### src/rtl/irq_arbiter_pkg.sv
// Shared constants, state encoding and helpers for the interrupt arbiter.
package irq_arbiter_pkg;

   localparam int IRQ_SOURCES  = 8;
   localparam int IRQ_NONE_BIT = 3;

   typedef enum logic [1:0] {
      IRQ_IDLE    = 2'd0,
      IRQ_PRESENT = 2'd1,
      IRQ_GAP     = 2'd2
   } irq_state_t;

   // One-hot pending bit for a presented source index.
   function automatic logic [IRQ_SOURCES-1:0] irq_onehot(input logic [2:0] idx);
      irq_onehot = 8'd1 << idx;
   endfunction

endpackage

### src/rtl/irq_arbiter_prio_enc.sv
// Priority encoder: highest set bit wins; index[3] flags an empty input vector.
module irq_arbiter_prio_enc
   import irq_arbiter_pkg::*;
(
   input  logic [IRQ_SOURCES-1:0] bits,
   output logic [3:0]             index
);

   // Ascending scan so the last (highest) set bit overrides lower ones.
   always_comb begin
      index = 4'b1000;
      for (int i = 0; i < IRQ_SOURCES; i++) begin
         index = bits[i] ? {1'b0, 3'(i)} : index;
      end
   end

endmodule

### src/rtl/irq_arbiter.sv
// Interrupt front end: synchronise and edge-detect eight requests, latch them as
// pending, mask, and present the highest-priority source to the host with req/ack.
module irq_arbiter
   import irq_arbiter_pkg::*;
#(
   parameter int                     SYNC_STAGES = 2,
   parameter logic [IRQ_SOURCES-1:0] MASK_RESET  = 8'h00
) (
   input  logic                   clk,
   input  logic                   rst,
   input  logic [IRQ_SOURCES-1:0] irqIn,
   input  logic                   maskWr,
   input  logic [IRQ_SOURCES-1:0] maskData,
   input  logic                   clrWr,
   input  logic [IRQ_SOURCES-1:0] clrData,
   input  logic                   ack,
   output logic                   irqOut,
   output logic [2:0]             irqIndex,
   output logic [IRQ_SOURCES-1:0] pending,
   output logic [IRQ_SOURCES-1:0] mask
);

   logic [SYNC_STAGES-1:0][IRQ_SOURCES-1:0] sync_q, sync_d;
   logic [IRQ_SOURCES-1:0] prev_q, prev_d;
   logic [IRQ_SOURCES-1:0] pending_q, pending_d;
   logic [IRQ_SOURCES-1:0] mask_q, mask_d;
   logic                   irq_out_q, irq_out_d;
   logic [2:0]             irq_index_q, irq_index_d;
   irq_state_t             state_q, state_d;

   logic [IRQ_SOURCES-1:0] rise_s;
   logic [IRQ_SOURCES-1:0] masked_s;
   logic [IRQ_SOURCES-1:0] clr_vec_s;
   logic [3:0]             enc_index_s;
   logic                   ack_ok_s;

   irq_arbiter_prio_enc u_prio_enc (
      .bits  (masked_s),
      .index (enc_index_s)
   );

   // Synchroniser chain, edge detector, mask and pending update.
   always_comb begin
      sync_d[0] = irqIn;
      for (int s = 1; s < SYNC_STAGES; s++) begin
         sync_d[s] = sync_q[s-1];
      end
      prev_d    = sync_q[SYNC_STAGES-1];
      rise_s    = sync_q[SYNC_STAGES-1] & ~prev_q;
      masked_s  = pending_q & mask_q;
      clr_vec_s = (clrWr ? clrData : 8'h00) |
                  (ack_ok_s ? irq_onehot(irq_index_q) : 8'h00);
      // Set is OR-ed after the clear so a coincident edge is never lost.
      pending_d = (pending_q & ~clr_vec_s) | rise_s;
      mask_d    = maskWr ? maskData : mask_q;
   end

   // Presentation state machine; the index is frozen outside IDLE.
   always_comb begin
      state_d     = state_q;
      irq_out_d   = irq_out_q;
      irq_index_d = irq_index_q;
      ack_ok_s    = 1'b0;
      case (state_q)
         IRQ_IDLE: begin
            if (!enc_index_s[IRQ_NONE_BIT]) begin
               irq_index_d = enc_index_s[2:0];
               irq_out_d   = 1'b1;
               state_d     = IRQ_PRESENT;
            end else begin
               irq_out_d   = 1'b0;
            end
         end
         IRQ_PRESENT: begin
            if (ack) begin
               ack_ok_s  = 1'b1;
               irq_out_d = 1'b0;
               state_d   = IRQ_GAP;
            end else if (!masked_s[irq_index_q]) begin
               irq_out_d = 1'b0;
               state_d   = IRQ_GAP;
            end else begin
               irq_out_d = 1'b1;
            end
         end
         IRQ_GAP: begin
            irq_out_d = 1'b0;
            state_d   = IRQ_IDLE;
         end
         default: begin
            irq_out_d = 1'b0;
            state_d   = IRQ_IDLE;
         end
      endcase
   end

   // State registers with synchronous reset.
   always_ff @(posedge clk) begin
      if (rst) begin
         sync_q      <= '0;
         prev_q      <= 8'h00;
         pending_q   <= 8'h00;
         mask_q      <= MASK_RESET;
         irq_out_q   <= 1'b0;
         irq_index_q <= 3'd0;
         state_q     <= IRQ_IDLE;
      end else begin
         sync_q      <= sync_d;
         prev_q      <= prev_d;
         pending_q   <= pending_d;
         mask_q      <= mask_d;
         irq_out_q   <= irq_out_d;
         irq_index_q <= irq_index_d;
         state_q     <= state_d;
      end
   end

   assign irqOut   = irq_out_q;
   assign irqIndex = irq_index_q;
   assign pending  = pending_q;
   assign mask     = mask_q;

endmodule

### config.mk
export PLATFORM = asap7
export DESIGN_NAME = irq_arbiter
export DESIGN_NICKNAME = d
export VERILOG_FILES = /design/src/rtl/irq_arbiter_pkg.sv /design/src/rtl/irq_arbiter_prio_enc.sv /design/src/rtl/irq_arbiter.sv
export SDC_FILE = /design/constraint.sdc
export NUM_CORES = 1
export LEC_CHECK = 0
export BUFFER_PORTS_ARGS = -buffer_cell BUFx3_ASAP7_75t_R
export CORE_UTILIZATION = 45
export CORNER = TC
export DETAILED_ROUTE_END_ITERATION = 8
export PLACE_DENSITY_LB_ADDON = 0.12
export SYNTH_ARGS = -nofsm -noshare
export SYNTH_HDL_FRONTEND = slang
export SYNTH_SLANG_ARGS = --single-unit
### constraint.sdc
# times in ps, capacitances in fF
create_clock -name clk -period 590 [get_ports clk]
set_clock_uncertainty 15 [all_clocks]
set_input_delay 59 -clock clk [delete_from_list [all_inputs] [get_ports clk]]
set_output_delay 59 -clock clk [all_outputs]
set_load 2 [all_outputs]
After elaboration in Yosys (flattened, before gate mapping):

Index checks and enable logic that the tools add are counted.

* word-level logic and storage cells: 46
* input bits: 29
* register bits: 46
* output and inout bits: 20

* reductions and logical operators: 3
* bitwise gates (word level): 8
* muxes and demuxes: 22
* shift operators: 1
* equality and inequality tests: 3
* order comparisons: 1

Operators by type and width (count)
* $mux W4: 8
* $and A8 B8 Y8: 3
* $mux W8: 2
* $not A8 Y8: 2
* $or A8 B8 Y8: 2
* $shl A1 B3 Y8 const A: 1
* $mux W1: 6
* $mux W2: 3
* $lt A3 B4 Y1 const B: 1
* $pmux W2 S2: 1
* $reduce_and A2 Y1: 2
* $bmux W1 S3: 1
* $ne A3 B3 Y1 const B: 1
* $eq A2 B1 Y1 const B: 1
* $logic_not A2 Y1: 1
* $ne A2 B2 Y1 const B: 1
* $pmux W1 S2: 1
* $not A1 Y1: 1

Depth between registers and ports, before layout:

Gate-level depths: netlist (run 1).

* depth after elaboration: 11
* gate-level depth with buffers: 6
* gate-level depth less buffers: 5

Cells and area by module:

Synthesis (run 1) repeated with hierarchy kept, for this count alone.

* cell total of the unflattened synthesis: 208
* area total of the unflattened synthesis: 27.994 um^2

By module, submodules not included
* irq_arbiter: area an instance 27.002 um^2, seq. area each 13.414 um^2, times used 1, cells an instance 197
* irq_arbiter_prio_enc: area an instance 0.991 um^2, seq. area each 0.000 um^2, times used 1, cells an instance 11

Worst setup path after synthesis (run 1):

Ideal clock, no wire load.

* kind: register to register
* start point: register pending_q[2], in the netlist pending[2]
* end point: register irq_index_q[2], in the netlist irqIndex[2]
* required time: 554.9 ps
* data arrival time: 215.1 ps
* period minus slack after synthesis: 250.2 ps
* path slack: 339.8 ps
* buffers on the path: 1
* library setup time: 20.1 ps
* cell stages (with the launch flop): 7
* cell sequence: DFFHQNx1 -> OA22x2 -> OA211x2 -> AO21x1 -> BUFx3 -> NAND2x1 -> OA211x2

* word-level cells in the longest chain between the ends: 9

RTL lines
* start: declaration: RTL line irq_arbiter.sv:25 `logic [IRQ_SOURCES-1:0] pending_q, pending_d;`
* start signal: assignment: RTL line irq_arbiter.sv:110 `pending_q <= pending_d;`
* $and A8 B8 Y8 (*): RTL line irq_arbiter.sv:50 `masked_s = pending_q & mask_q;`
* $mux W4 (*) (6 in a row): RTL line irq_arbiter_prio_enc.sv:13 `index = bits[i] ? {1'b0, 3'(i)} : index;`
* $not A1 Y1 (no line)
* $reduce_and A2 Y1 (no line)
* end signal: assignment: RTL line irq_arbiter.sv:113 `irq_index_q <= irq_index_d;`
* end: declaration: RTL line irq_arbiter.sv:28 `logic [2:0] irq_index_q, irq_index_d;`

Mark *: on every way between the ends. The rest lies on a longest branch, timed or not.
A chain may end at the register's enable or synchronous reset.

Final worst setup path (run 1):

* start point: register irq_index_q[0], in the netlist irqIndex[0]
* end point: output port irqIndex[0]

RTL lines
* end: declaration: RTL line irq_arbiter.sv:18 `output logic [2:0] irqIndex,`

No word-level cell between the ends.

==> run summary, run 1 <==
Syn Inst Count - 198
unrepaired setup endpoints after global routing - no
placed cell areas - 31.9 µm²
CP Buf/Inv Count - 2
total gr overflow - 0
Area growth syn-to-layout - 23.8%
Max stage delay cell, worst path - DFFHQNx1
critical path fanouts, max - 10
# fillers - 330
routed len/inst - 1.50 µm
Top delay family on crit path - flip-flops
Vias/cell - 5.80
setup TNS - 0 ps
Port Buffer Count - 48
MaxCap Viol Count - 0
Syn Std Cell Area - 27.0 µm²
Total GRT Usage - 0.0622
Multi-input gate area - 11.1 µm²
flop-to-flop setup slack - 316 ps
CTS root buffer - BUFx2
crit-path cells - INVx2 -> BUFx3
relative slew slack - 0.608
register area share after synthesis - 0.497
CTS buffer count - 5
clock latency on the worst-skew pair - 56 ps
Min Clock Period, post-route - 280 ps
GP Congestion - 0.534
Hold Fails Final Rpt - 0
library cells used by synthesis - 25
vias post-DR - 1,782
Crit. path cell count - 2
number of synthesized register bits - 46
crit path launch type - flip-flop
peak per-stage delay on the critical path - 94 ps
n_diodes - 0
Worst setup EP type - primary output
status - finished clean
final worst path period share - 0.474
Post-DRT Antenna Nets - 0
clk slew on worst S/H paths - 43 ps
Routed WL - 459 µm
hold-critical path endpoint - sync_d[9]
nets - 279
Setup WS pre-CTS - 308 ps
CP Data Arrival Time - 206 ps
DIE HEIGHT - 9.75 µm
pwr dens - 5610 nW/µm²
final setup vio count - 0
FMAX - 3570 MHz
num rows - 28
first-pass GRT wire length - 770 µm
hold crit path type - input port to flip-flop
reg-to-reg endpoint - irqIndex[1]
# clock sinks - 46
post-CTS setup buffer count - 0
Async SR Flop Fraction - 0
Synth Flop Type - DFFHQNx1
Avg Inst Size Synth - 0.136 µm²
IR drop worst, VDD - 0.00131 V
Post-Layout Inst Area - 33.4 µm²
worst r2r src - pending[2]
P_leak - 29.2 nW
htree depth - 2
Ys Warns - 1
Tightest Pin Transition - 125 ps
hold slack - 14.2 ps
Hold Startpoint - irqIn[1]
CTS tree - built
syn_nets - 227
Worst Hold Path Cells - 3
largest net degree at the start of global routing - 29
chip width - 9.75 µm
Core ar. - 58.0 µm²
CP Class - flip-flop to primary output
Register Area - 13.4 µm²
final slew viol count - 0
die area - 95.0 µm²
initial DRC count - 14
dpl hpwl - 352 µm
vias in the first global route - 1,787
Initial Util - 0.466
PnR Total Power - 0.187 mW
maximum clock insertion buffer count - 2
# IOs - 49
WP data required - 516 ps
FF-to-FF path depth - 5
share of cells above drive strength 1 - 0.414
PnR worst setup slack - 310 ps
DRC errors left - 0
1st-pass router iterations - 3
registers in the layout (all words and copies together), names as in the netlist:
signal and count:
state_q 2, prev_q 8, irqIndex 3, mask 8, sync_d 8, irqOut 1
prev_d 8, pending 8
power breakdown:
part	leakage (nW)	internal [mW]	switching [mW]
clock	1.20	0.0278	0.0300
combinational	17.7	0.0148	0.0128
sequential	10.3	0.0969	0.00510
synthesized netlist by cell type (5+ instances only):
master    count  area (µm²)
AOI211x1      8        1.40
OA21x2        7       0.714
AO21x1        7       0.612
OR3x1         7       0.612
DFFHQNx1     46        13.4
OR2x2         5       0.437
OR4x1         5       0.510
OA211x2      15        1.75
AND2x2        8       0.700
NOR2x1       17        1.49
INVx1        32        1.40
NAND2x1      17        1.49
BUFx2         8       0.583
stage by stage:
step	cells	utilization
after floorplan	198	-
after global placement	291	0.550
after detailed placement	291	0.550
after CTS	307	0.577
after global routing	307	0.577
final	307	0.577
logic make-up after synthesis:
group | synth area share
AOI/OAI and AO/OA | 0.207
buffers and inverters | 0.0907
DFF | 0.497
and+or+nand+nor | 0.206
layout by cell type (no fill, tap or decap):
master and instances:
AND4x2 1, OA22x2 1, OA211x2 15, BUFx3 48, DFFHQNx1 46, AO32x1 1
NOR2x1 17, INVx3 1, AO21x1 7, AND4x1 2, AO22x1 2, OA21x2 7
OR3x1 7, BUFx24 1, OR2x2 5, NAND2x1 17, BUFx2 14, INVx1 32
AOI211x1 8, AND2x2 8, OA222x2 1, OR4x1 5, OAI21x1 1, OAI22x1 2
INVx2 2
routing by layer:
metal  share of wire  wire (µm)  vias to the layer above  global-route usage
M1                 -          -                      753                   -
M2              0.40        185                      921               0.128
M3              0.46        213                       76               0.118
M4             0.074         34                       32              0.0274
M5             0.057         26                        0              0.0308
M6                 0          0                        0                   0
M7                 0          0                        -                   0
what timing repair did:
action	CTS	global route
gates resized for setup	0	0
endpoints found under the hold margin	8	0
endpoints found under the setup margin	0	0
hold buffers	8	0
area by class of cell:
| type | count | share of cell area |
|---|---|---|
| Tap cell | 56 | 0.0488 |
| Clock buffer | 7 | 0.0262 |
| Clock inverter | 1 | 0.00218 |
| Multi-Input combinational cell | 107 | 0.333 |
| Inverter | 34 | 0.0454 |
| Sequential cell | 46 | 0.401 |
| Timing Repair Buffer | 56 | 0.143 |
worst max-delay path by stage:
stage	from	slack [ps]	end
2_1_floorplan	pending[2]	340	irqIndex[2]
3_3_place_gp	rst	309	irqIndex[1]
3_5_place_dp	rst	308	irqIndex[2]
4_1_cts	irqIndex[0]	310	irqIndex[0]
5_1_grt	irqIndex[0]	299	irqIndex[0]
6_report	irqIndex[0]	310	irqIndex[0]
worst register-to-register path, stage by stage, from the launching register on:
cell      delay (ps)
DFFHQNx1          78
OA22x2            38
OA211x2           36
AO21x1            46
NAND2x1           20
OA211x2           30
No activity file was read; power rests on OpenSTA's default activity.
==> inputs of run 2 (changes only) <==
==> constraint.sdc (replaced) <==
# times in ps, capacitances in fF
create_clock -name clk -period 290 [get_ports clk]
set_clock_uncertainty 15 [all_clocks]
set_input_delay 29 -clock clk [delete_from_list [all_inputs] [get_ports clk]]
set_output_delay 29 -clock clk [all_outputs]
set_load 2 [all_outputs]
==> run 2 against run 1 <==
Effect of this change:
- die area unchanged
- cell area is 9.8% higher
- sequential share of layout area fell by 3.6 points
- cell count increased by 14%
- setup slack worse by 290 ps
- non-clock buffer count grew 44
==> run summary, run 2 (synthesis results as in run 1) <==
status - finished clean
Int Power - 0.292 mW
nets - 323
GP Congestion - 0.533
# IOs - 49
first-pass GRT wire length - 851 µm
Vias/cell - 5.53
chip width - 9.75 µm
hold-critical path endpoint - prev_d[1]
Sequential Power Share - 0.527
CP Data Arrival Time - 293 ps
CP Class - flip-flop to flip-flop
post-CTS sizing - 0
DIE HEIGHT - 9.75 µm
CTS root buffer - BUFx2
M3 routed WL - 252 µm
htree depth - 2
largest net degree at the start of global routing - 21
n_diodes - 0
die area - 95.0 µm²
Register Area - 13.4 µm²
Top cell by count, worst path - OA211x2
final setup vio count - 0
CTS buffer count - 5
Tightest Pin Transition - 122 ps
PnR worst setup slack - 24.2 ps
Sw Ratio - 0.256
final slew viol count - 0
routed len/inst - 1.44 µm
worst r2r src - mask[2]
Port Buffer Count - 48
DR WL M4 - 25 µm
total gr overflow - 0
Area growth syn-to-layout - 35.9%
Hold Startpoint - rst
peak per-stage delay on the critical path - 73 ps
clock latency on the worst-skew pair - 56 ps
DRC errors left - 0
logic gate share of total power - 0.174
Multi-input gate area - 11.1 µm²
WP data required - 317 ps
Worst Hold Path Cells - 3
Setup WS pre-CTS - 29.4 ps
WL M2 - 200 µm
Hold Fails Final Rpt - 0
Total GRT Usage - 0.0675
clk slew on worst S/H paths - 43 ps
FMAX - 3760 MHz
Psw - 0.100 mW
CTS tree - built
Initial Util - 0.466
crit-path cells - OA22x2 -> OA211x2 -> AO21x1 -> NAND2x1 -> OA211x2
# fillers - 310
unrepaired setup endpoints after global routing - no
relative slew slack - 0.619
Clk network pwr share - 0.300
hold slack - 0.366 ps
1st-pass router iterations - 4
dpl hpwl - 364 µm
most frequent cells in the layout - BUFx2 (54), BUFx3 (52), DFFHQNx1 (46)
P_leak - 32.8 nW
Core ar. - 58.0 µm²
reg-to-reg endpoint - irqIndex[1]
commonest non-fill, non-tap cell in the layout - BUFx2
setup TNS - 0 ps
num rows - 28
Min Clock Period, post-route - 266 ps
FF-to-FF path depth - 5
initial DRC count - 14
Post-DRT Antenna Nets - 0
vias post-DR - 1,941
critical path fanouts, max - 8
vias in the first global route - 2,028
final worst path period share - 0.917
hold crit path type - input port to flip-flop
# clock sinks - 46
Worst setup EP type - flip-flop
Max stage delay cell, worst path - DFFHQNx1
Routed WL - 505 µm
share of cells above drive strength 1 - 0.502
pwr dens - 10,700 nW/µm²
IR drop worst, VDD - 0.00310 V
maximum clock insertion buffer count - 2
flop-to-flop setup slack - 24 ps
PnR Total Power - 0.392 mW
crit path launch type - flip-flop
MaxCap Viol Count - 0
run 2: per-layer routing:
layer	up-vias	global-route usage	part of all wire
M1	841	-	-
M2	999	0.135	0.40
M3	71	0.143	0.50
M4	30	0.0198	0.050
M5	0	0.0295	0.051
M6	0	0	0
M7	-	0	0
run 2: cell type report:
cell class	count	area share
inverter	34	0.0413
multi-input combinational	107	0.304
clock buffer	7	0.0238
sequential	46	0.366
tap	56	0.0445
clock inverter	1	0.00199
timing repair buffer	100	0.219
run 2: power by group through the flow:
stage / logic (mW) / clock network (mW) / registers [mW]
6_report: 0.0680 / 0.117 / 0.207
5_1_grt: 0.0715 / 0.123 / 0.207
4_1_cts: 0.0671 / 0.119 / 0.207
3_5_place_dp: 0.0572 / 0 / 0.215
3_3_place_gp: 0.0572 / 0 / 0.215
2_1_floorplan: 0.0409 / 0 / 0.212
run 2: worst max-delay path: cells and delay by family (launching register included):
kind / cells / cell delay [ps]
AOI/OAI and AO/OA: 4 / 145
DFF: 1 / 73
and+or+nand+nor: 1 / 19
run 2: what timing repair did:
item	CTS	global route
setup buffers	0	0
hold buffers	43	5
hold endpoints to repair	31	5
run 2: worst max path at each step:
stage / start / to / cells past startpoint
after floorplan: pending[2] / irqIndex[2] / 6
after global placement: irqIndex[1] / state_q[1] / 5
after detailed placement: irqIndex[1] / state_q[1] / 5
after CTS: mask[2] / irqIndex[1] / 5
after global routing: mask[2] / irqIndex[1] / 5
final: mask[2] / irqIndex[1] / 5
run 2: per-stage QoR:
stage / utilization / cell area (µm²) / instances
finish: 0.633 / 36.7 / 351
global route: 0.633 / 36.7 / 351
CTS: 0.627 / 36.3 / 346
detailed placement: 0.556 / 32.3 / 295
global placement: 0.556 / 32.3 / 295
floorplan: - / 27.0 / 198
